This run uses the ASAP7 PDK with modified .lib files. The gates' delay, capacitance and power values were changed, so the results differ from those of the original ASAP7. The other PDK files (.lef, .gds, wire RC) are unchanged.

## config.mk

```make
export PLATFORM = asap7
export DESIGN_NAME = mem_access_ctrl_flat
export DESIGN_NICKNAME = d
export VERILOG_FILES = /design/src/rtl/mem_access_ctrl_pkg.sv /design/src/rtl/mem_access_ctrl_if.sv /design/src/rtl/mem_lane_align.sv /design/src/rtl/mem_access_ctrl.sv /design/src/flat_wrapper.sv
export SDC_FILE = /design/constraint.sdc
export NUM_CORES = 1
export LEC_CHECK = 0
export BUFFER_PORTS_ARGS = -buffer_cell BUFx2_ASAP7_75t_R
export CAP_MARGIN = 20
export CELL_PAD_IN_SITES_DETAIL_PLACEMENT = 1
export CELL_PAD_IN_SITES_GLOBAL_PLACEMENT = 2
export CORE_ASPECT_RATIO = 1.4
export CORE_MARGIN = 1
export CORE_UTILIZATION = 39
export CORNER = WC
export CTS_CLUSTER_DIAMETER = 30
export CTS_CLUSTER_SIZE = 28
export DETAILED_ROUTE_END_ITERATION = 16
export GPL_ROUTABILITY_DRIVEN = 0
export PLACE_DENSITY = 0.89
export RECOVER_POWER = 50
export SLEW_MARGIN = 20
export SYNTH_ARGS = -nofsm -noshare
export SYNTH_HDL_FRONTEND = slang
export SYNTH_SLANG_ARGS = --single-unit
export WC_NLDM_LIB_FILES = /design/modified/asap7sc7p5t_AO_RVT_SS_nldm_211120.lib /design/modified/asap7sc7p5t_INVBUF_RVT_SS_nldm_220122.lib /design/modified/asap7sc7p5t_OA_RVT_SS_nldm_211120.lib /design/modified/asap7sc7p5t_SIMPLE_RVT_SS_nldm_211120.lib /design/modified/asap7sc7p5t_SEQ_RVT_SS_nldm_220123.lib
```

## constraint.sdc

```tcl
# times in ps, capacitances in fF
create_clock -name Clock -period 665 [get_ports Clock]
set_input_delay 199.5 -clock Clock [delete_from_list [all_inputs] [get_ports Clock]]
set_output_delay 199.5 -clock Clock [all_outputs]
set_load 2 [all_outputs]
```

## src/rtl/mem_access_ctrl_pkg.sv

```systemverilog
// Shared types and helpers for the memory access controller: access sizes,
// FSM states and the alignment rule applied at request accept.
package mem_ctrl_pkg;

    localparam int WORD_BITS = 32;

    typedef enum logic [1:0] {
        SZ_BYTE = 2'b00,
        SZ_HALF = 2'b01,
        SZ_WORD = 2'b10,
        SZ_BAD  = 2'b11
    } size_t;

    typedef enum logic [2:0] {
        IDLE     = 3'd0,
        RD_ISSUE = 3'd1,
        RD_WAIT  = 3'd2,
        WR_ISSUE = 3'd3,
        RESP     = 3'd4
    } state_t;

    function automatic logic is_misaligned(input size_t size, input logic [1:0] addr_lo);
        logic bad;
        bad = 1'b0;
        case (size)
            SZ_HALF: bad = addr_lo[0];
            SZ_WORD: bad = (addr_lo != 2'b00);
            default: bad = 1'b0;
        endcase
        return bad;
    endfunction

endpackage

```

## src/rtl/mem_access_ctrl_if.sv

```systemverilog
// Core request/response handshake plus memory pin bundle. The master side is
// the requester and memory environment; the slave side is the controller.
interface mem_access_ctrl_if #(
    parameter int AddressSize = 16,
    parameter int WordSize    = 32
);
    logic                   ReqValid;
    logic                   ReqReady;
    logic                   ReqWrite;
    logic [1:0]             ReqSize;
    logic                   ReqSigned;
    logic [31:0]            ReqAddr;
    logic [31:0]            ReqWData;
    logic                   RspValid;
    logic [31:0]            RspRData;
    logic                   RspError;
    logic                   MemWriteEn;
    logic                   MemReadEn;
    logic [AddressSize-1:0] MemAddress;
    logic [WordSize-1:0]    MemWriteData;
    logic [WordSize-1:0]    MemReadData;

    modport master (
        output ReqValid, ReqWrite, ReqSize, ReqSigned, ReqAddr, ReqWData, MemReadData,
        input  ReqReady, RspValid, RspRData, RspError,
        input  MemWriteEn, MemReadEn, MemAddress, MemWriteData
    );

    modport slave (
        input  ReqValid, ReqWrite, ReqSize, ReqSigned, ReqAddr, ReqWData, MemReadData,
        output ReqReady, RspValid, RspRData, RspError,
        output MemWriteEn, MemReadEn, MemAddress, MemWriteData
    );
endinterface

```

## src/rtl/mem_lane_align.sv

```systemverilog
// Little-endian byte/half lane handling: extracts a load value from a read word
// and merges sub-word store data into a read word.
module mem_lane_align
    import mem_ctrl_pkg::*;
(
    input  logic [WORD_BITS-1:0] word,
    input  logic [1:0]           offset,
    input  size_t                size,
    input  logic                 is_signed,
    input  logic [WORD_BITS-1:0] store_data,
    output logic [WORD_BITS-1:0] load_data,
    output logic [WORD_BITS-1:0] merged_word
);

    logic [7:0]  byte_lane;
    logic [15:0] half_lane;

    // NOTE: every output gets a default before the case so no latch is inferred.
    always_comb begin
        byte_lane   = word[{offset, 3'b000} +: 8];
        half_lane   = word[{offset[1], 4'b0000} +: 16];
        load_data   = word;
        merged_word = store_data;
        case (size)
            SZ_BYTE: begin
                load_data = {{24{is_signed & byte_lane[7]}}, byte_lane};
                merged_word = word;
                merged_word[{offset, 3'b000} +: 8] = store_data[7:0];
            end
            SZ_HALF: begin
                load_data = {{16{is_signed & half_lane[15]}}, half_lane};
                merged_word = word;
                merged_word[{offset[1], 4'b0000} +: 16] = store_data[15:0];
            end
            default: ;
        endcase
    end

endmodule

```

## src/rtl/mem_access_ctrl.sv

```systemverilog
// Initiator-side controller for a single-port synchronous word memory with
// one-cycle read latency; sub-word stores are done as read-modify-write.
module mem_access_ctrl
    import mem_ctrl_pkg::*;
#(
    parameter int AddressSize = 16,
    parameter int WordSize    = 32
) (
    input  logic             Clock,
    input  logic             nReset,
    mem_access_ctrl_if.slave bus
);

    state_t                 state_q, state_d;
    size_t                  size_q, size_d;
    logic [1:0]             off_q, off_d;
    logic                   signed_q, signed_d;
    logic                   write_q, write_d;
    logic [31:0]            store_q, store_d;
    logic [AddressSize-1:0] addr_q, addr_d;

    logic                   mem_we_q, mem_we_d;
    logic                   mem_re_q, mem_re_d;
    logic [AddressSize-1:0] mem_addr_q, mem_addr_d;
    logic [WordSize-1:0]    mem_wdata_q, mem_wdata_d;
    logic                   rsp_valid_q, rsp_valid_d;
    logic                   rsp_error_q, rsp_error_d;
    logic [31:0]            rsp_rdata_q, rsp_rdata_d;

    logic                   accept;
    logic                   req_err;
    logic [31:0]            load_data;
    logic [31:0]            merged_word;

    mem_lane_align u_align (
        .word        (bus.MemReadData),
        .offset      (off_q),
        .size        (size_q),
        .is_signed   (signed_q),
        .store_data  (store_q),
        .load_data   (load_data),
        .merged_word (merged_word)
    );

    assign accept  = bus.ReqValid && (state_q == IDLE);
    assign req_err = (bus.ReqSize == SZ_BAD)
                  || is_misaligned(size_t'(bus.ReqSize), bus.ReqAddr[1:0])
                  || ((bus.ReqAddr >> (AddressSize + 2)) != 32'd0);

    always_comb begin
        state_d     = state_q;
        size_d      = size_q;
        off_d       = off_q;
        signed_d    = signed_q;
        write_d     = write_q;
        store_d     = store_q;
        addr_d      = addr_q;
        mem_wdata_d = '0;
        rsp_error_d = 1'b0;
        rsp_rdata_d = '0;

        case (state_q)
            IDLE: begin
                if (accept) begin
                    size_d   = size_t'(bus.ReqSize);
                    off_d    = bus.ReqAddr[1:0];
                    signed_d = bus.ReqSigned;
                    write_d  = bus.ReqWrite;
                    store_d  = bus.ReqWData;
                    addr_d   = bus.ReqAddr[AddressSize+1:2];
                    if (req_err) begin
                        state_d     = RESP;
                        rsp_error_d = 1'b1;
                    end else if (bus.ReqWrite && (bus.ReqSize == SZ_WORD)) begin
                        state_d     = WR_ISSUE;
                        mem_wdata_d = bus.ReqWData;
                    end else begin
                        state_d = RD_ISSUE;
                    end
                end
            end
            RD_ISSUE: state_d = RD_WAIT;
            RD_WAIT: begin
                // The read word is only valid at the end of this cycle.
                if (write_q) begin
                    state_d     = WR_ISSUE;
                    mem_wdata_d = merged_word;
                end else begin
                    state_d     = RESP;
                    rsp_rdata_d = load_data;
                end
            end
            WR_ISSUE: state_d = RESP;
            RESP:     state_d = IDLE;
            default:  state_d = IDLE;
        endcase

        mem_re_d    = (state_d == RD_ISSUE);
        mem_we_d    = (state_d == WR_ISSUE);
        mem_addr_d  = (mem_re_d || mem_we_d) ? addr_d : '0;
        rsp_valid_d = (state_d == RESP);
    end

    // NOTE: non-blocking assignments only in sequential logic; every register,
    // outputs included, is cleared by the asynchronous reset.
    always_ff @(posedge Clock or negedge nReset) begin
        if (!nReset) begin
            state_q     <= IDLE;
            size_q      <= SZ_BYTE;
            off_q       <= '0;
            signed_q    <= 1'b0;
            write_q     <= 1'b0;
            store_q     <= '0;
            addr_q      <= '0;
            mem_we_q    <= 1'b0;
            mem_re_q    <= 1'b0;
            mem_addr_q  <= '0;
            mem_wdata_q <= '0;
            rsp_valid_q <= 1'b0;
            rsp_error_q <= 1'b0;
            rsp_rdata_q <= '0;
        end else begin
            state_q     <= state_d;
            size_q      <= size_d;
            off_q       <= off_d;
            signed_q    <= signed_d;
            write_q     <= write_d;
            store_q     <= store_d;
            addr_q      <= addr_d;
            mem_we_q    <= mem_we_d;
            mem_re_q    <= mem_re_d;
            mem_addr_q  <= mem_addr_d;
            mem_wdata_q <= mem_wdata_d;
            rsp_valid_q <= rsp_valid_d;
            rsp_error_q <= rsp_error_d;
            rsp_rdata_q <= rsp_rdata_d;
        end
    end

    assign bus.ReqReady     = (state_q == IDLE);
    assign bus.RspValid     = rsp_valid_q;
    assign bus.RspError     = rsp_error_q;
    assign bus.RspRData     = rsp_rdata_q;
    assign bus.MemWriteEn   = mem_we_q;
    assign bus.MemReadEn    = mem_re_q;
    assign bus.MemAddress   = mem_addr_q;
    assign bus.MemWriteData = mem_wdata_q;

endmodule

```

## src/flat_wrapper.sv

```systemverilog
// flat-port wrapper written by rule: the top's interface ports become plain ports
module mem_access_ctrl_flat import mem_ctrl_pkg::*;
#(
    parameter int AddressSize = 16,
    parameter int WordSize    = 32
)
  (Clock, nReset, bus_ReqValid, bus_ReqWrite, bus_ReqSize, bus_ReqSigned, bus_ReqAddr, bus_ReqWData, bus_MemReadData, bus_ReqReady, bus_RspValid, bus_RspRData, bus_RspError, bus_MemWriteEn, bus_MemReadEn, bus_MemAddress, bus_MemWriteData);
  mem_access_ctrl_if #(.AddressSize(AddressSize), .WordSize(WordSize)) bus_i ();
  input  logic Clock;
  input  logic nReset;
  input wire logic [$bits(bus_i.ReqValid)-1:0] bus_ReqValid;
  input wire logic [$bits(bus_i.ReqWrite)-1:0] bus_ReqWrite;
  input wire logic [$bits(bus_i.ReqSize)-1:0] bus_ReqSize;
  input wire logic [$bits(bus_i.ReqSigned)-1:0] bus_ReqSigned;
  input wire logic [$bits(bus_i.ReqAddr)-1:0] bus_ReqAddr;
  input wire logic [$bits(bus_i.ReqWData)-1:0] bus_ReqWData;
  input wire logic [$bits(bus_i.MemReadData)-1:0] bus_MemReadData;
  output wire logic [$bits(bus_i.ReqReady)-1:0] bus_ReqReady;
  output wire logic [$bits(bus_i.RspValid)-1:0] bus_RspValid;
  output wire logic [$bits(bus_i.RspRData)-1:0] bus_RspRData;
  output wire logic [$bits(bus_i.RspError)-1:0] bus_RspError;
  output wire logic [$bits(bus_i.MemWriteEn)-1:0] bus_MemWriteEn;
  output wire logic [$bits(bus_i.MemReadEn)-1:0] bus_MemReadEn;
  output wire logic [$bits(bus_i.MemAddress)-1:0] bus_MemAddress;
  output wire logic [$bits(bus_i.MemWriteData)-1:0] bus_MemWriteData;
  assign bus_i.ReqValid = bus_ReqValid;
  assign bus_i.ReqWrite = bus_ReqWrite;
  assign bus_i.ReqSize = bus_ReqSize;
  assign bus_i.ReqSigned = bus_ReqSigned;
  assign bus_i.ReqAddr = bus_ReqAddr;
  assign bus_i.ReqWData = bus_ReqWData;
  assign bus_i.MemReadData = bus_MemReadData;
  assign bus_ReqReady = bus_i.ReqReady;
  assign bus_RspValid = bus_i.RspValid;
  assign bus_RspRData = bus_i.RspRData;
  assign bus_RspError = bus_i.RspError;
  assign bus_MemWriteEn = bus_i.MemWriteEn;
  assign bus_MemReadEn = bus_i.MemReadEn;
  assign bus_MemAddress = bus_i.MemAddress;
  assign bus_MemWriteData = bus_i.MemWriteData;
  mem_access_ctrl #(.AddressSize(AddressSize), .WordSize(WordSize)) u_core (.Clock(Clock), .nReset(nReset), .bus(bus_i));
endmodule
```

## asap7_excerpts/config.mk

```make
# From asap7/config.mk (excerpt)
# A value set with ?= is a default, which the design's own settings replace.
export DONT_USE_CELLS          = *x1p*_ASAP7* *xp*_ASAP7*
export DONT_USE_CELLS          += SDF* ICG*
export IO_PLACER_H             ?= M4
export IO_PLACER_V             ?= M5
export MIN_ROUTING_LAYER       ?= M2
export MIN_CLK_ROUTING_LAYER   ?= M4
export MAX_ROUTING_LAYER       ?= M7
```

## asap7_excerpts/tech.lef

```lef
# From asap7/lef/asap7_tech_1x_201209.lef (excerpt)
LAYER M1
  TYPE ROUTING ;
  DIRECTION VERTICAL ;
  PITCH 0.036 ;
  WIDTH 0.018 ;
END M1
LAYER M2
  TYPE ROUTING ;
  DIRECTION HORIZONTAL ;
  WIDTH 0.018 ;
  PITCH 0.045 0.036 ;
END M2
LAYER M3
  TYPE ROUTING ;
  DIRECTION VERTICAL ;
  PITCH 0.036 ;
  WIDTH 0.018 ;
END M3
LAYER M4
  TYPE ROUTING ;
  DIRECTION HORIZONTAL ;
  PITCH 0.048 ;
  WIDTH 0.024 ;
END M4
LAYER M5
  TYPE ROUTING ;
  DIRECTION VERTICAL ;
  PITCH 0.048 ;
  WIDTH 0.024 ;
END M5
LAYER M6
  TYPE ROUTING ;
  DIRECTION HORIZONTAL ;
  PITCH 0.064 ;
  WIDTH 0.032 ;
END M6
LAYER M7
  TYPE ROUTING ;
  DIRECTION VERTICAL ;
  PITCH 0.064 ;
  WIDTH 0.032 ;
  TYPE ROUTING ;
  DIRECTION VERTICAL ;
END M7
# From asap7/lef/asap7sc7p5t_28_R_1x_220121a.lef (excerpt)
SITE asap7sc7p5t
  CLASS CORE ;
  SIZE 0.054 BY 0.270 ;
END asap7sc7p5t
```

## asap7_excerpts/setRC.tcl

```tcl
# From asap7/setRC.tcl (excerpt)
# Resistance in kohm and capacitance in fF, per um of wire. Final timing uses extracted values instead.
set_layer_rc -layer M2 -resistance 4.62311E-02 -capacitance 1.84542E-01
set_layer_rc -layer M3 -resistance 3.63251E-02 -capacitance 1.53955E-01
set_layer_rc -layer M4 -resistance 2.03083E-02 -capacitance 1.89434E-01
set_layer_rc -layer M5 -resistance 1.93005E-02 -capacitance 1.71593E-01
set_layer_rc -layer M6 -resistance 1.18619E-02 -capacitance 1.76146E-01
set_layer_rc -layer M7 -resistance 1.25311E-02 -capacitance 1.47030E-01
set_wire_rc -signal -resistance 3.23151E-02 -capacitance 1.73323E-01
set_wire_rc -clock -resistance 5.13971E-02 -capacitance 1.44549E-01
```

## asap7_excerpts/modified/cells.lib

```liberty
/* modified .lib: these are not the original PDK's values */
/* An excerpt, not the whole library; the values are the modified ones that the flow read. Cells:
   for some kinds of gate, the type with the most total area after synthesis of run 1. It also
   covers part of the worst setup path after synthesis of run 1. Delay tables are given for some
   arcs of that path, cut to the rows and columns near its slews and loads. Of an arc's conditions,
   only those that set its delay on the path are kept. The other tables are samples, cut to their
   first index points. Units and nominal conditions, the same in each file, are given once. Other
   cells, attributes and tables are omitted. */
/* /design/modified/asap7sc7p5t_AO_RVT_SS_nldm_211120.lib (modified) */
library (asap7sc7p5t_AO_RVT_SS_nldm_211120) {
  delay_model : table_lookup;
  capacitive_load_unit (1,ff);
  leakage_power_unit : "1pW";
  time_unit : "1ps";
  voltage_unit : "1V";
  nom_voltage : 0.63;
  lu_table_template (delay_template_7x7_x1) {
    variable_1 : input_net_transition;
    variable_2 : total_output_net_capacitance;
  }
  cell (AO21x1_ASAP7_75t_R) {
    area : 0.08748;
    leakage_power () {
      value : 925.431;
    }
    pin (Y) {
      direction : output;
      function : "(A1 * A2) + (B)";
    }
    pin (A1) {
      direction : input;
      capacitance : 0.473346;
      rise_capacitance : 0.473346;
      fall_capacitance : 0.466495;
    }
    pin (A2) {
      direction : input;
      capacitance : 0.485992;
      rise_capacitance : 0.485773;
      fall_capacitance : 0.485992;
    }
    pin (B) {
      direction : input;
      capacitance : 0.48681;
      rise_capacitance : 0.483314;
      fall_capacitance : 0.48681;
    }
  }
  cell (AO22x2_ASAP7_75t_R) {
    area : 0.1458;
    pin (Y) {
      direction : output;
      function : "(A1 * A2) + (B1 * B2)";
      timing () {
        related_pin : "A2";
        timing_sense : positive_unate;
        timing_type : combinational;
        when : "(A1 * !B1 * B2)";
        cell_rise (delay_template_7x7_x1) {
          index_1 ("5, 10, 20, 40");
          index_2 ("1.44, 2.88");
          values ( \
            "23.9685, 28.4669", \
            "25.2169, 29.7204", \
            "27.5311, 32.0159", \
            "32.6628, 37.1444" \
          );
        }
      }
    }
    pin (A1) {
      direction : input;
      capacitance : 0.433167;
      rise_capacitance : 0.433167;
      fall_capacitance : 0.431765;
    }
    pin (A2) {
      direction : input;
      capacitance : 0.475445;
      rise_capacitance : 0.472136;
      fall_capacitance : 0.475445;
    }
    pin (B1) {
      direction : input;
      capacitance : 0.463972;
      rise_capacitance : 0.463972;
      fall_capacitance : 0.458157;
    }
    pin (B2) {
      direction : input;
      capacitance : 0.50003;
      rise_capacitance : 0.50003;
      fall_capacitance : 0.499773;
    }
  }
}
/* /design/modified/asap7sc7p5t_INVBUF_RVT_SS_nldm_220122.lib (modified) */
library (asap7sc7p5t_INVBUF_RVT_SS_nldm_211120) {
  lu_table_template (delay_template_7x7_x1) {
    variable_1 : input_net_transition;
    variable_2 : total_output_net_capacitance;
  }
  power_lut_template (power_template_7x7_x1) {
    variable_1 : input_transition_time;
    variable_2 : total_output_net_capacitance;
  }
  cell (BUFx2_ASAP7_75t_R) {
    area : 0.0729;
    leakage_power () {
      value : 980.668;
    }
    pin (Y) {
      direction : output;
      function : "A";
    }
    pin (A) {
      direction : input;
      capacitance : 0.49637;
      rise_capacitance : 0.49637;
      fall_capacitance : 0.496248;
    }
  }
  cell (BUFx6f_ASAP7_75t_R) {
    area : 0.1458;
    pin (Y) {
      direction : output;
      function : "A";
      timing () {
        related_pin : "A";
        timing_sense : positive_unate;
        timing_type : combinational;
        cell_rise (delay_template_7x7_x1) {
          index_1 ("40, 80");
          index_2 ("2.88, 5.76, 11.52");
          values ( \
            "22.5487, 25.124, 29.7881", \
            "28.9546, 31.6641, 36.3945" \
          );
        }
      }
    }
    pin (A) {
      direction : input;
      capacitance : 1.09686;
      rise_capacitance : 1.09686;
      fall_capacitance : 1.09566;
    }
  }
  cell (INVx1_ASAP7_75t_R) {
    area : 0.04374;
    leakage_power () {
      value : 325.293;
    }
    pin (Y) {
      direction : output;
      function : "!A";
      timing () {
        related_pin : "A";
        timing_sense : negative_unate;
        timing_type : combinational;
        cell_rise (delay_template_7x7_x1) {
          index_1 ("5, 10");
          index_2 ("0.72, 1.44");
          values ( \
            "7.7501, 11.4062", \
            "9.13029, 12.8116" \
          );
        }
      }
      internal_power () {
        related_pin : "A";
        rise_power (power_template_7x7_x1) {
          index_1 ("5, 10, 20");
          index_2 ("0.72, 1.44");
          values ( \
            "0.104507, 0.106121", \
            "0.10152, 0.10382", \
            "0.0980968, 0.0996867" \
          );
        }
      }
    }
    pin (A) {
      direction : input;
      capacitance : 0.54404;
      rise_capacitance : 0.54404;
      fall_capacitance : 0.543425;
    }
  }
}
/* /design/modified/asap7sc7p5t_OA_RVT_SS_nldm_211120.lib (modified) */
library (asap7sc7p5t_OA_RVT_SS_nldm_211120) {
  lu_table_template (delay_template_7x7_x1) {
    variable_1 : input_net_transition;
    variable_2 : total_output_net_capacitance;
  }
  power_lut_template (power_template_7x7_x1) {
    variable_1 : input_transition_time;
    variable_2 : total_output_net_capacitance;
  }
  cell (OA21x2_ASAP7_75t_R) {
    area : 0.10206;
    leakage_power () {
      value : 1672.11;
    }
    pin (Y) {
      direction : output;
      function : "(A1 * B) + (A2 * B)";
      timing () {
        related_pin : "A1";
        timing_sense : positive_unate;
        timing_type : combinational;
        cell_rise (delay_template_7x7_x1) {
          index_1 ("5, 10");
          index_2 ("1.44, 2.88, 5.76");
          values ( \
            "20.8361, 24.8397, 31.8274", \
            "21.8926, 25.9016, 32.8916" \
          );
        }
      }
      internal_power () {
        related_pin : "B";
        when : "(!A1 * A2)";
        rise_power (power_template_7x7_x1) {
          index_1 ("5, 10, 20");
          index_2 ("1.44, 2.88, 5.76");
          values ( \
            "0.0908516, 0.0948427, 0.0985611", \
            "0.0895805, 0.0934309, 0.0972134", \
            "0.0874335, 0.0909203, 0.0946975" \
          );
        }
      }
    }
    pin (A1) {
      direction : input;
      capacitance : 0.687427;
      rise_capacitance : 0.681164;
      fall_capacitance : 0.687427;
    }
    pin (A2) {
      direction : input;
      capacitance : 0.727518;
      rise_capacitance : 0.727518;
      fall_capacitance : 0.726474;
    }
    pin (B) {
      direction : input;
      capacitance : 0.712355;
      rise_capacitance : 0.712355;
      fall_capacitance : 0.704233;
    }
  }
}
/* /design/modified/asap7sc7p5t_SIMPLE_RVT_SS_nldm_211120.lib (modified) */
library (asap7sc7p5t_SIMPLE_RVT_SS_nldm_211120) {
  lu_table_template (delay_template_7x7_x1) {
    variable_1 : input_net_transition;
    variable_2 : total_output_net_capacitance;
  }
  cell (AND2x2_ASAP7_75t_R) {
    area : 0.08748;
    leakage_power () {
      value : 1716.43;
    }
    pin (Y) {
      direction : output;
      function : "(A * B)";
    }
    pin (A) {
      direction : input;
      capacitance : 0.608595;
      rise_capacitance : 0.608595;
      fall_capacitance : 0.594529;
    }
    pin (B) {
      direction : input;
      capacitance : 0.666928;
      rise_capacitance : 0.666248;
      fall_capacitance : 0.666928;
    }
  }
  cell (AND5x2_ASAP7_75t_R) {
    area : 0.2916;
    pin (Y) {
      direction : output;
      function : "(A * B * C * D * E)";
      timing () {
        related_pin : "E";
        timing_sense : positive_unate;
        timing_type : combinational;
        cell_rise (delay_template_7x7_x1) {
          index_1 ("40, 80, 160");
          index_2 ("5.76, 11.52, 23.04");
          values ( \
            "77.9858, 97.8086, 134.315", \
            "83.9151, 103.86, 140.362", \
            "92.4132, 112.621, 149.365" \
          );
        }
      }
    }
    pin (A) {
      direction : input;
      capacitance : 1.26591;
      rise_capacitance : 1.26239;
      fall_capacitance : 1.26591;
    }
    pin (B) {
      direction : input;
      capacitance : 1.20374;
      rise_capacitance : 1.20374;
      fall_capacitance : 1.16175;
    }
    pin (C) {
      direction : input;
      capacitance : 1.24075;
      rise_capacitance : 1.24075;
      fall_capacitance : 1.19789;
    }
    pin (D) {
      direction : input;
      capacitance : 1.1995;
      rise_capacitance : 1.1995;
      fall_capacitance : 1.1467;
    }
    pin (E) {
      direction : input;
      capacitance : 1.18058;
      rise_capacitance : 1.18058;
      fall_capacitance : 1.12907;
    }
  }
  cell (NAND2x1_ASAP7_75t_R) {
    area : 0.08748;
    leakage_power () {
      value : 703.731;
    }
    pin (Y) {
      direction : output;
      function : "(!A) + (!B)";
      timing () {
        related_pin : "A";
        timing_sense : negative_unate;
        timing_type : combinational;
        cell_rise (delay_template_7x7_x1) {
          index_1 ("5, 10, 20");
          index_2 ("0.72, 1.44");
          values ( \
            "12.9827, 17.0994", \
            "14.4088, 18.5608", \
            "17.4771, 21.6039" \
          );
        }
      }
    }
    pin (A) {
      direction : input;
      capacitance : 0.887903;
      rise_capacitance : 0.887903;
      fall_capacitance : 0.856723;
    }
    pin (B) {
      direction : input;
      capacitance : 0.887466;
      rise_capacitance : 0.887378;
      fall_capacitance : 0.887466;
    }
  }
  cell (NOR2x1_ASAP7_75t_R) {
    area : 0.08748;
    leakage_power () {
      value : 730.366;
    }
    pin (Y) {
      direction : output;
      function : "(!A * !B)";
    }
    pin (A) {
      direction : input;
      capacitance : 1.05303;
      rise_capacitance : 1.02266;
      fall_capacitance : 1.05303;
    }
    pin (B) {
      direction : input;
      capacitance : 1.07033;
      rise_capacitance : 1.07033;
      fall_capacitance : 1.0684;
    }
  }
  cell (NOR3x1_ASAP7_75t_R) {
    area : 0.16038;
    pin (Y) {
      direction : output;
      function : "(!A * !B * !C)";
      timing () {
        related_pin : "A";
        timing_sense : negative_unate;
        timing_type : combinational;
        cell_rise (delay_template_7x7_x1) {
          index_1 ("20, 40, 80");
          index_2 ("1.44, 2.88, 5.76, 11.52");
          values ( \
            "18.059, 25.769, 40.8532, 70.6575", \
            "22.2002, 30.3701, 45.3675, 75.1391", \
            "27.113, 37.8299, 54.8135, 84.5276" \
          );
        }
      }
    }
    pin (A) {
      direction : input;
      capacitance : 1.38505;
      rise_capacitance : 1.38505;
      fall_capacitance : 1.37978;
    }
    pin (B) {
      direction : input;
      capacitance : 1.3426;
      rise_capacitance : 1.30235;
      fall_capacitance : 1.3426;
    }
    pin (C) {
      direction : input;
      capacitance : 1.29207;
      rise_capacitance : 1.24393;
      fall_capacitance : 1.29207;
    }
  }
  cell (OR4x1_ASAP7_75t_R) {
    area : 0.10206;
    leakage_power () {
      value : 444.168;
    }
    pin (Y) {
      direction : output;
      function : "(A) + (B) + (C) + (D)";
      timing () {
        related_pin : "D";
        timing_sense : positive_unate;
        timing_type : combinational;
        cell_fall (delay_template_7x7_x1) {
          index_1 ("5, 10");
          index_2 ("0.72, 1.44");
          values ( \
            "51.1939, 56.8605", \
            "52.1191, 57.7978" \
          );
        }
      }
    }
    pin (A) {
      direction : input;
      capacitance : 0.731264;
      rise_capacitance : 0.731264;
      fall_capacitance : 0.727544;
    }
    pin (B) {
      direction : input;
      capacitance : 0.673042;
      rise_capacitance : 0.664595;
      fall_capacitance : 0.673042;
    }
    pin (C) {
      direction : input;
      capacitance : 0.667726;
      rise_capacitance : 0.65729;
      fall_capacitance : 0.667726;
    }
    pin (D) {
      direction : input;
      capacitance : 0.692929;
      rise_capacitance : 0.680184;
      fall_capacitance : 0.692929;
    }
  }
  cell (OR5x1_ASAP7_75t_R) {
    area : 0.11664;
    pin (Y) {
      direction : output;
      function : "(A) + (B) + (C) + (D) + (E)";
      timing () {
        related_pin : "E";
        timing_sense : positive_unate;
        timing_type : combinational;
        cell_fall (delay_template_7x7_x1) {
          index_1 ("10, 20");
          index_2 ("0.72, 1.44");
          values ( \
            "64.6218, 71.0063", \
            "66.3421, 72.7152" \
          );
        }
      }
    }
    pin (A) {
      direction : input;
      capacitance : 0.637637;
      rise_capacitance : 0.637637;
      fall_capacitance : 0.634888;
    }
    pin (B) {
      direction : input;
      capacitance : 0.573855;
      rise_capacitance : 0.565624;
      fall_capacitance : 0.573855;
    }
    pin (C) {
      direction : input;
      capacitance : 0.571816;
      rise_capacitance : 0.5611;
      fall_capacitance : 0.571816;
    }
    pin (D) {
      direction : input;
      capacitance : 0.573506;
      rise_capacitance : 0.560884;
      fall_capacitance : 0.573506;
    }
    pin (E) {
      direction : input;
      capacitance : 0.622604;
      rise_capacitance : 0.608677;
      fall_capacitance : 0.622604;
    }
  }
  cell (TIEHIx1_ASAP7_75t_R) {
    area : 0.04374;
    leakage_power () {
      value : 0.835105;
    }
    pin (H) {
      direction : output;
      function : "1";
    }
  }
}
/* /design/modified/asap7sc7p5t_SEQ_RVT_SS_nldm_220123.lib (modified) */
library (asap7sc7p5t_SEQ_RVT_SS_nldm_220123) {
  lu_table_template (delay_template_7x7) {
    variable_1 : input_net_transition;
    variable_2 : total_output_net_capacitance;
  }
  power_lut_template (passive_power_template_7x1) {
    variable_1 : input_transition_time;
  }
  cell (DFFASRHQNx1_ASAP7_75t_R) {
    area : 0.37908;
    leakage_power () {
      value : 3043.34;
    }
    pin (QN) {
      direction : output;
      function : "IQN";
      timing () {
        related_pin : "CLK";
        timing_sense : non_unate;
        timing_type : rising_edge;
        cell_rise (delay_template_7x7) {
          index_1 ("5, 10");
          index_2 ("0.72, 1.44");
          values ( \
            "61.083, 67.6689", \
            "62.575, 69.1729" \
          );
        }
      }
    }
    pin (CLK) {
      direction : input;
      capacitance : 0.581536;
      rise_capacitance : 0.581536;
      fall_capacitance : 0.580751;
      internal_power () {
        when : "(!D * !RESETN * !SETN * !QN)";
        rise_power (passive_power_template_7x1) {
          index_1 ("5, 10");
          values ( \
            "0.167692, 0.16645" \
          );
        }
      }
    }
    pin (D) {
      direction : input;
      capacitance : 0.707267;
      rise_capacitance : 0.707267;
      fall_capacitance : 0.699069;
    }
    pin (RESETN) {
      direction : input;
      capacitance : 0.943394;
      rise_capacitance : 0.943394;
      fall_capacitance : 0.939428;
    }
    pin (SETN) {
      direction : input;
      capacitance : 1.37539;
      rise_capacitance : 1.37539;
      fall_capacitance : 1.37471;
    }
    ff (IQN,IQNN) {
      clear : "!SETN";
      clocked_on : "CLK";
      next_state : "!D";
      preset : "!RESETN";
    }
  }
}
```

(results with the modified .lib)
Cells and area after synthesis of run 1, for the excerpt's cell types:

Instances and area
* DFFASRHQNx1: number 140, area 53.071 µm²
* OA21x2: number 71, area 7.246 µm²
* INVx1: number 110, area 4.811 µm²
* AO21x1: number 51, area 4.461 µm²
* NAND2x1: number 50, area 4.374 µm²
* AND2x2: number 46, area 4.024 µm²
* NOR2x1: number 46, area 4.024 µm²
* BUFx2: number 38, area 2.770 µm²
* AO22x2: number 13, area 1.895 µm²
* OR4x1: number 13, area 1.327 µm²
* BUFx6f: number 3, area 0.437 µm²
* AND5x2: number 1, area 0.292 µm²
* NOR3x1: number 1, area 0.160 µm²
* OR5x1: number 1, area 0.117 µm²
* TIEHIx1: number 1, area 0.044 µm²
* other types (14): number 116, area 13.020 µm²
* total: number 701, area 102.075 µm²

Slew, load and delay along the worst setup path after synthesis of run 1:

OpenSTA, ideal clock, no wires.

* path type: input-to-reg
* input arrival: 199.5 ps

Arcs
* OR4x1: arc D->Y, transitions fall->fall, input slew 0.0 ps, output load 0.62 fF, cell delay 49.5 ps
* OR5x1: arc E->Y, transitions fall->fall, input slew 19.2 ps, output load 1.38 fF, cell delay 72.0 ps
* NOR3x1: arc A->Y, transitions fall->rise, input slew 30.2 ps, output load 3.24 fF, cell delay 30.0 ps
* AND5x2: arc E->Y, transitions rise->rise, input slew 47.8 ps, output load 5.23 fF, cell delay 77.3 ps
* BUFx6f: arc A->Y, transitions rise->rise, input slew 49.4 ps, output load 5.23 fF, cell delay 26.2 ps
* AO22x2: arc A2->Y, transitions rise->rise, input slew 13.7 ps, output load 0.71 fF, cell delay 23.8 ps

* arrival: 478.3 ps
* required time: 638.0 ps
* path slack: 159.6 ps

(results with the modified .lib)
==> impl_metrics.ini, run 1 <==
[logic_synthesis]
synth_seq_area_share_pct = 52.0
yosys.area_share.xor_xnor_pct = 0
synthArstFlopShare_pct = 100
yosysWarnings = 1
syn-cell-area_um2 = 102
synth_adder_area_share_pct = 0
synthCells = 701
ys_seq_elements = 140
synth_comb_area_leader = compound AO/OA/AOI/OAI gates
syn-mean-instance-area_um2 = 0.146
ys_types = 29
synth-main-ff-cell = DFFASRHQNx1
synth_compound_area_share_pct = 23.1
synthSimpleGateAreaFrac_pct = 16.8

[clocking]
htreeDepth = 4
post_cts_resized = 0
clock_latency_ps = 84
cts-root-buf = BUFx4
cts_made_buffers = 17
cts_setup_buffers = 0
cts.sinks = 140
cts-hold-fix-buffers = 0
cts_tree = built
clk_pin_slew_ps = 18
cts_buffer_depth = 2

[routing]
postRouteAntennaNets = 0
dr_total_vias = 7450
drc_errors = 0
drtIter0Drc = 111
wl_um = 2590
dr.pass1.iters = 4
via_per_inst = 6.36
avgRoutedWirePerCell_um = 2.21

[worst_setup_path]
cpMaxStageDelayCell = AND3x1
crit_end = bus_ReqReady
path_depth = 2
crit_chain = AND3x1 -> BUFx2
rrSetupSlack_ps = 205
cp_num_buf_inv = 1
startpoint_type = register
cpLargestDelayFamily = simple AND/OR/NAND/NOR gates
reg2reg_depth = 6
max_stage_delay_ps = 98
r2r-start = u_core.size_q[1]$_DFFE_PN0P_
crit_start = u_core.bus.RspValid$_DFF_PN0_
crit_fanout = 11
arrival_ps = 316
path_class = register to output pin
crit_required_ps = 466
reg2reg_to = u_core.bus.MemWriteData[5]$_DFF_PN0_
endpoint_kind = output pin

[cells_and_area]
num_antenna_cells = 0
synthToLayoutAreaGrowth_pct = 28.1
final_nets = 1121
fin_util_pct = 50.8
drive_gt1_share_pct = 40.2

[sta]
period_minus_slack_ps = 516
worst_pin_slew_ps = 246
skew_ps = 5.96
fmax_mhz = 1940
slew_violations = 0
relSlewSlack_pct = 23.1
rsz0062_at_grt = no
post-route-period-util_pct = 77.5
fin_tns_setup_ps = 0
final-hold-violation-count = 0
setup_viol_count_final = 0

[pwr]
power_leakage_nw = 834
power_uw = 432
peakVddDrop_mv = 1.49
power.density_nw_per_um2 = 3300

[floorplan]
die_h_um = 21.1
initial_utilization_pct = 39.7
ios = 188
coreArea_um2 = 257
die_w_um = 15.7
dieArea_um2 = 331
rows = 70

[job]
drv_cap = 0

[global_routing]
grt_pass1_vias = 7255
grt_usage_pct = 9.61
grt_max_degree = 82
grt_pass1_wl_um = 3930
grt.overflow.total = 0

[hold_path]
hp-class = register to register

[status]
status = completed

[place]
dp_hpwl_um = 1990
port_buffers = 187
==> where the power goes <==
group	internal [mW]	total, mW	leakage [nW]	switching, mW
clock	0.120	0.219	64.5	0.0990
sequential	0.111	0.123	218	0.0118
combinational	0.0297	0.0893	552	0.0591
==> routing by layer <==
metal	routed length [um]	GRT usage (%)	vias to the layer above
M7	0	0	-
M2	852	18.5	4117
M6	0	0	0
M4	282	4.60	113
M3	1330	20.3	418
M1	-	-	2802
M5	127	3.61	0
==> logic make-up (layout without fill, tap and decap cells) <==
| kind of cell | count (synthesis) | count (layout) |
|---|---|---|
| buf+inv | 154 | 345 |
| flops | 140 | 140 |
| other cells | 1 | 140 |
| compound gates | 216 | 216 |
| simple gates | 190 | 190 |
==> synth_stat cells (5+ instances only) <==
master	n	area share, %
OAI22x1	11	1.6
AND3x1	10	0.86
OA211x2	18	2.1
OR4x1	13	1.3
OR2x2	12	1.0
AO32x1	8	0.91
BUFx2	38	2.7
OA21x2	71	7.1
AO22x2	13	1.9
OR3x1	8	0.69
DFFASRHQNx1	140	52
AND2x2	46	3.9
AO21x2	15	1.5
NOR2x1	46	3.9
AOI21x1	19	2.2
AO21x1	51	4.4
AO221x1	5	0.71
NAND2x1	50	4.3
INVx1	110	4.7
==> state kept, by name, indices dropped and copies added, names as in the netlist <==
register and count:
u_core.off_q 2, u_core.bus.MemReadEn 1, u_core.bus.MemWriteEn 1, u_core.write_q 1, u_core.bus.MemWriteData 32, u_core.signed_q 1
u_core.bus.RspValid 1, u_core.store_q 32, u_core.addr_q 16, u_core.bus.RspRData 32, u_core.bus.MemAddress 16, u_core.size_q 2
u_core.state_q 2, u_core.bus.RspError 1
==> worst register-to-register path, stage by stage (launching register included) <==
cell,delay [ps]
DFFASRHQNx1,71
BUFx2,106
INVx1,53
OAI22x1,102
OR2x2,70
AOI21x1,16
AO21x2,32
==> worst min-delay path by stage <==
| stage | start | to | slack (ps) | cells past startpoint |
|---|---|---|---|---|
| after global placement | u_core.addr_q[10]$_DFF_PN0_ | u_core.addr_q[10]$_DFF_PN0_ | 76 | 2 |
| final | u_core.addr_q[0]$_DFF_PN0_ | u_core.addr_q[0]$_DFF_PN0_ | 76 | 2 |
| after floorplan | u_core.addr_q[0]$_DFF_PN0_ | u_core.addr_q[0]$_DFF_PN0_ | 74 | 2 |
| after detailed placement | u_core.addr_q[9]$_DFF_PN0_ | u_core.addr_q[9]$_DFF_PN0_ | 76 | 2 |
| after global routing | u_core.addr_q[12]$_DFF_PN0_ | u_core.addr_q[12]$_DFF_PN0_ | 78 | 2 |
| after CTS | u_core.addr_q[6]$_DFF_PN0_ | u_core.addr_q[6]$_DFF_PN0_ | 76 | 2 |
==> placed cells by master, fill, tap and decap left out, types with 18 or more instances in the layout <==
master       Yosys  layout
BUFx2           38     191
DFFASRHQNx1    140     140
TIEHIx1          1     140
INVx1          110     110
OA21x2          71      71
AO21x1          51      51
NAND2x1         50      50
AND2x2          46      46
NOR2x1          46      46
AOI21x1         19      19
OA211x2         18      18
BUFx10           0      18
==> per-stage QoR <==
step,worst slack [ps],area [um2],cells,hold WS (ps)
2_1_floorplan,160,108,840,74.3
3_3_place_gp,104,124,1135,76.0
3_5_place_dp,101,124,1138,76.3
4_1_cts,147,131,1170,76.0
5_1_grt,135,131,1171,77.8
6_report,149,131,1171,76.2
==> area by class of cell <==
type	instances	area [um2]
multi-input combinational	406	40.7
timing repair buffer	203	15.0
tie	140	6.12
clock buffer	22	5.09
fill	1816	126
sequential	140	53.1
tap	140	4.08
clock inverter	10	1.91
inverter	110	4.81
No activity file was read; power rests on OpenSTA's default activity.
==> run 2, diff against run 1 <==
--- a/config.mk
+++ b/config.mk
@@ -5,19 +5,20 @@
 export SDC_FILE = /design/constraint.sdc
 export NUM_CORES = 1
 export LEC_CHECK = 0
+export ABC_AREA = 1
 export BUFFER_PORTS_ARGS = -buffer_cell BUFx2_ASAP7_75t_R
 export CAP_MARGIN = 20
 export CELL_PAD_IN_SITES_DETAIL_PLACEMENT = 1
 export CELL_PAD_IN_SITES_GLOBAL_PLACEMENT = 2
 export CORE_ASPECT_RATIO = 1.4
 export CORE_MARGIN = 1
-export CORE_UTILIZATION = 39
+export CORE_UTILIZATION = 36
 export CORNER = WC
 export CTS_CLUSTER_DIAMETER = 30
 export CTS_CLUSTER_SIZE = 28
 export DETAILED_ROUTE_END_ITERATION = 16
 export GPL_ROUTABILITY_DRIVEN = 0
-export PLACE_DENSITY = 0.89
+export PLACE_DENSITY = 0.85
 export RECOVER_POWER = 50
 export SLEW_MARGIN = 20
 export SYNTH_ARGS = -nofsm -noshare
==> constraint.sdc (replaced) <==
# times in ps, capacitances in fF
create_clock -name Clock -period 490 [get_ports Clock]
set_input_delay 147 -clock Clock [delete_from_list [all_inputs] [get_ports Clock]]
set_output_delay 147 -clock Clock [all_outputs]
set_load 2 [all_outputs]
(results with the modified .lib)
==> run 2 against run 1 <==
Clock-buffer cell count fell by 3. Worst setup slack worse by 120 ps. The run now ends with max-slew violations unresolved. Final cell count rose by 16%. Die area grew 17%. First-iteration DRC count grew 41%. Power increased by 40%. Clock skew is 0.51 ps higher. Sequential share of layout area fell by 3.2 points. Sequential power is 29% higher. Wire length grew 15%.
==> impl_metrics.ini, run 2 <==
[worst_setup_path]
crit_fanout = 48
r2r-start = u_core.size_q[1]$_DFFE_PN0P_
arrival_ps = 533
crit_start = u_core.size_q[1]$_DFFE_PN0P_
path_class = register to register
startpoint_type = register
crit_required_ps = 564
reg2reg_depth = 7
endpoint_kind = register

[clocking]
cts-hold-fix-buffers = 0
cts.sinks = 140
clk_pin_slew_ps = 19
cts-root-buf = BUFx4
cts_tree = built
cts_made_buffers = 17
clock_latency_ps = 85
cts_buffer_depth = 2
post_cts_resized = 0
cts_setup_buffers = 0
htreeDepth = 4

[logic_synthesis]
syn-mean-instance-area_um2 = 0.130
synth_common_cells = INVx1, DFFASRHQNx1, AO21x1, NOR2x1, OAI21x1
yosys-top-cells-area = DFFASRHQNx1, AO21x1, INVx1, NOR2x1, OAI21x1
synth-main-ff-cell = DFFASRHQNx1
syn-cell-area_um2 = 113
ys_types = 26
synthCells = 870
synthArstFlopShare_pct = 100
netlist.area_leader.share_pct = 47.1
yosysWarnings = 1
ys_seq_elements = 140
synth.most_common_cell = INVx1
synth_seq_area_share_pct = 47.1
yosysTopAreaCell = DFFASRHQNx1

[routing]
dr_total_vias = 8378
dr.pass1.iters = 3
postRouteAntennaNets = 0
via_per_inst = 6.18
drc_errors = 0
drtIter0Drc = 156
wl_um = 2970
avgRoutedWirePerCell_um = 2.19

[floorplan]
rows = 77
die_h_um = 22.9
dieArea_um2 = 389
die_w_um = 17.0
coreArea_um2 = 310
initial_utilization_pct = 36.4
ios = 188

[sta]
skew_ps = 6.47
rsz0062_at_grt = no
setup_ws_ps = 31.0
period_minus_slack_ps = 459
worst_pin_slew_ps = 362
final-hold-violation-count = 0
post-route-period-util_pct = 93.7
fmax_mhz = 2180
setup_viol_count_final = 0
slew_violations = 59
relSlewSlack_pct = -13.1
hold_slack_ps = 77.8
fin_tns_setup_ps = 0

[status]
status = finished, violations left
violations = max-slew violations

[global_routing]
grt_max_degree = 72
grt_pass1_wl_um = 4490
grt_usage_pct = 9.47
grt_pass1_vias = 8187
grt.overflow.total = 0

[cells_and_area]
drive_gt1_share_pct = 24.5
synthToLayoutAreaGrowth_pct = 25.8
fillers = 2127
most-common-layout-cells = INVx1, BUFx2, DFFASRHQNx1, TIEHIx1, AO21x1
final_nets = 1291
fin_util_pct = 45.8
layout_commonest_cell = INVx1
num_antenna_cells = 0

[job]
drv_cap = 0

[hold_path]
hp-class = register to register
hold_start = u_core.bus.RspValid$_DFF_PN0_
min_path_cells = 2

[pwr]
peakVddDrop_mv = 1.75
power.density_nw_per_um2 = 4270
power_leakage_nw = 836
power_uw = 605

[place]
dp_hpwl_um = 2350
port_buffers = 187
post-place-ws_ps = 97.2
-- run 2: cell types whose count changed after synthesis, moves of 17 or more --
cell,delta
AO21x1,+64
AOI21x1,+31
INVx1,+105
OA21x2,-42
OA211x2,-17
AOI22x1,+17
AND2x2,-31
OAI21x1,+54
NOR2x1,+60
-- run 2: final timing paths --
check	end	slack, ps
setup / recovery	u_core.bus.MemWriteData[19]$_DFF_PN0_	31
max in group asynchronous	u_core.addr_q[0]$_DFF_PN0_	169
min in group asynchronous	u_core.addr_q[8]$_DFF_PN0_	140
setup reg to reg	u_core.bus.MemWriteData[19]$_DFF_PN0_	31
hold / removal	u_core.state_q[1]$_DFF_PN0_	78
hold reg to reg	u_core.state_q[1]$_DFF_PN0_	78
-- run 2: logic make-up after synthesis --
| group | share of synthesized area (%) |
|---|---|
| simple gates | 14.2 |
| compound gates | 26.6 |
| buf+inv | 12.1 |
| other cells | 0.0388 |
| flops | 47.1 |
-- run 2: area by class of cell --
class	count	area (um2)	share of cell area [%]
inverter	220	9.72	6.86
clock inverter	13	2.76	1.94
timing repair buffer	208	15.4	10.9
sequential	140	53.1	37.4
clock buffer	19	4.24	2.99
tap	154	4.49	3.17
multi-input combinational	461	46.0	32.4
tie	140	6.12	4.32
-- run 2: per-stage QoR --
stage / cell area [um2] / std cells
after floorplan: 119 / 1009
after global routing: 142 / 1355
after detailed placement: 135 / 1323
after CTS: 142 / 1355
after global placement: 135 / 1323
final: 142 / 1355
-- run 2: routing by layer --
metal	routed length, um	share of wire (%)	GRT usage, %
M7	0	0	0
M6	0	0	0
M5	156	5.2	3.93
M4	203	6.8	2.75
M3	1610	54	20.8
M2	1010	34	18.5
-- run 2: power breakdown --
group	switching, mW	internal [mW]	total, mW
combinational	0.103	0.0446	0.148
clock	0.149	0.148	0.297
sequential	0.0106	0.149	0.159
total	0.263	0.341	0.605
-- run 2: critical path, stage by stage (launching register included) --
cell	delay (ps)
DFFASRHQNx1	92
BUFx3	37
INVx2	27
BUFx2	111
AO21x1	74
NOR2x1	33
OAI21x1	21
OAI21x1	13
==> run 3, diff against run 2 <==
--- a/config.mk
+++ b/config.mk
@@ -5,7 +5,6 @@
 export SDC_FILE = /design/constraint.sdc
 export NUM_CORES = 1
 export LEC_CHECK = 0
-export ABC_AREA = 1
 export BUFFER_PORTS_ARGS = -buffer_cell BUFx2_ASAP7_75t_R
 export CAP_MARGIN = 20
 export CELL_PAD_IN_SITES_DETAIL_PLACEMENT = 1
@@ -18,7 +17,7 @@
 export CTS_CLUSTER_SIZE = 28
 export DETAILED_ROUTE_END_ITERATION = 16
 export GPL_ROUTABILITY_DRIVEN = 0
-export PLACE_DENSITY = 0.85
+export PLACE_DENSITY = 0.84
 export RECOVER_POWER = 50
 export SLEW_MARGIN = 20
 export SYNTH_ARGS = -nofsm -noshare
(results with the modified .lib)
==> run 3 against run 2 <==
The run now ends clean. Combinational power decreased by 17%. Largest power group unchanged. Maximum frequency increased by 4.6%. Worst setup slack improved by 20 ps. Sequential share of layout area increased by 3.1 points. First-iteration DRC count decreased by 5.8%. Non-clock buffer count increased by 4.
==> impl_metrics.ini, run 3 (synthesis results as in run 1) <==
[global_routing]
grt_max_degree = 61
grt_pass1_wl_um = 4000
grt_pass1_vias = 7263
grt.overflow.total = 0
grt_usage_pct = 9.15

[clocking]
cts_setup_buffers = 0
cts-hold-fix-buffers = 0
cts_tree = built
cts_buffer_depth = 2
cts-root-buf = BUFx4
clk_pin_slew_ps = 17
cts.sinks = 140
clock_latency_ps = 82
htreeDepth = 4
cts_made_buffers = 17
post_cts_resized = 0

[sta]
worst_pin_slew_ps = 317
period_minus_slack_ps = 439
setup_viol_count_final = 0
skew_ps = 6.25
relSlewSlack_pct = 1.02
post-route-period-util_pct = 89.6
slew_violations = 0
fin_tns_setup_ps = 0
final-hold-violation-count = 0
rsz0062_at_grt = no
hold_slack_ps = 75.5
fmax_mhz = 2280

[cells_and_area]
fin_util_pct = 46.8
drive_gt1_share_pct = 40.6
final_area_um2 = 131
final_nets = 1130
fillers = 1873
layout_commonest_cell = BUFx2
num_antenna_cells = 0
most-common-layout-cells = BUFx2, DFFASRHQNx1, TIEHIx1
synthToLayoutAreaGrowth_pct = 28.4

[floorplan]
rows = 73
coreArea_um2 = 280
initial_utilization_pct = 36.5
dieArea_um2 = 356
ios = 188
die_h_um = 21.9
die_w_um = 16.2

[pwr]
peakVddDrop_mv = 2.28
power_leakage_nw = 850
power.density_nw_per_um2 = 4490

[hold_path]
hp-class = register to register
min_path_cells = 2
hold_start = u_core.addr_q[1]$_DFF_PN0_
holdPathEnd = u_core.addr_q[1]$_DFF_PN0_

[place]
port_buffers = 187
dp_hpwl_um = 2090
placed_cell_area_um2 = 125

[worst_setup_path]
reg2reg_depth = 7
reg2reg_to = u_core.bus.MemAddress[0]$_DFF_PN0_
path_class = register to output pin
startpoint_type = register
crit_fanout = 10
rrSetupSlack_ps = 113
arrival_ps = 292
crit_required_ps = 343
endpoint_kind = output pin
r2r-start = u_core.bus.RspValid$_DFF_PN0_

[routing]
via_per_inst = 6.28
dr.pass1.iters = 4
drtIter0Drc = 147
route.m4.wl_um = 252
avgRoutedWirePerCell_um = 2.24
wl_m3_um = 1370
wl_um = 2660
wl_m2_um = 909
drc_errors = 0
postRouteAntennaNets = 0
dr_total_vias = 7442

[job]
drv_cap = 0

[status]
status = completed
==> run 3: changes by cell type in the layout (fill, tap and decap cells not counted), moves of 13 or more <==
cell and change:
AO22x2 +13, OR4x1 +13, AND2x2 +31, OA211x2 +17, AOI22x1 -17, NOR2x1 -60
OA21x2 +42, OAI21x1 -54, INVx1 -106, AO21x2 +15, AO22x1 -15, AO21x1 -64
AOI21x1 -31
==> run 3: critical path: stages (launching register included) <==
cell and delay, ps:
DFFASRHQNx1 93, AND3x1 49, BUFx2 38, BUFx2 29
==> run 3: worst max path at each step <==
stage / startpoint / to / slack (ps)
3_5_place_dp: bus_ReqAddr[29] / u_core.bus.MemWriteData[10]$_DFF_PN0_ / 16
5_1_grt: u_core.bus.RspValid$_DFF_PN0_ / bus_ReqReady / 36
2_1_floorplan: bus_ReqAddr[29] / u_core.bus.MemWriteData[16]$_DFF_PN0_ / 37
4_1_cts: u_core.bus.RspValid$_DFF_PN0_ / bus_ReqReady / 54
3_3_place_gp: bus_ReqAddr[29] / u_core.bus.MemWriteData[8]$_DFF_PN0_ / 18
6_report: u_core.bus.RspValid$_DFF_PN0_ / bus_ReqReady / 51
==> run 3: where the power goes <==
part | switching (mW) | total [mW] | internal (mW)
Sequential | 0.0154 | 0.167 | 0.151
Combinational | 0.0817 | 0.123 | 0.0412
Clock | 0.126 | 0.299 | 0.173
Total | 0.223 | 0.589 | 0.365
==> run 3: area by class of cell <==
cell class	count	area [um2]	area share, %
clock buffers	23	5.53	4.22
repair buffers	212	15.9	12.1
tie cells	140	6.12	4.67
well taps	146	4.26	3.25
multi-input cells	406	40.7	31.0
inverters	110	4.81	3.67
flip-flops and latches	140	53.1	40.5
clock inverters	8	0.758	0.578
==> run 3: stage by stage <==
stage / total power [mW] / cells / setup slack, ps
finish: 0.589 / 1185 / 51.0
global route: 0.608 / 1185 / 36.3
CTS: 0.594 / 1185 / 53.6
detailed placement: 0.293 / 1154 / 16.1
global placement: 0.292 / 1154 / 17.8
floorplan: 0.258 / 840 / 37.1
==> run 3: metal layers <==
metal,vias to the layer above,track usage [%]
M1,2819,-
M2,4128,17.8
M3,394,19.5
M4,99,3.92
M5,2,3.43
M6,0,0
M7,-,0
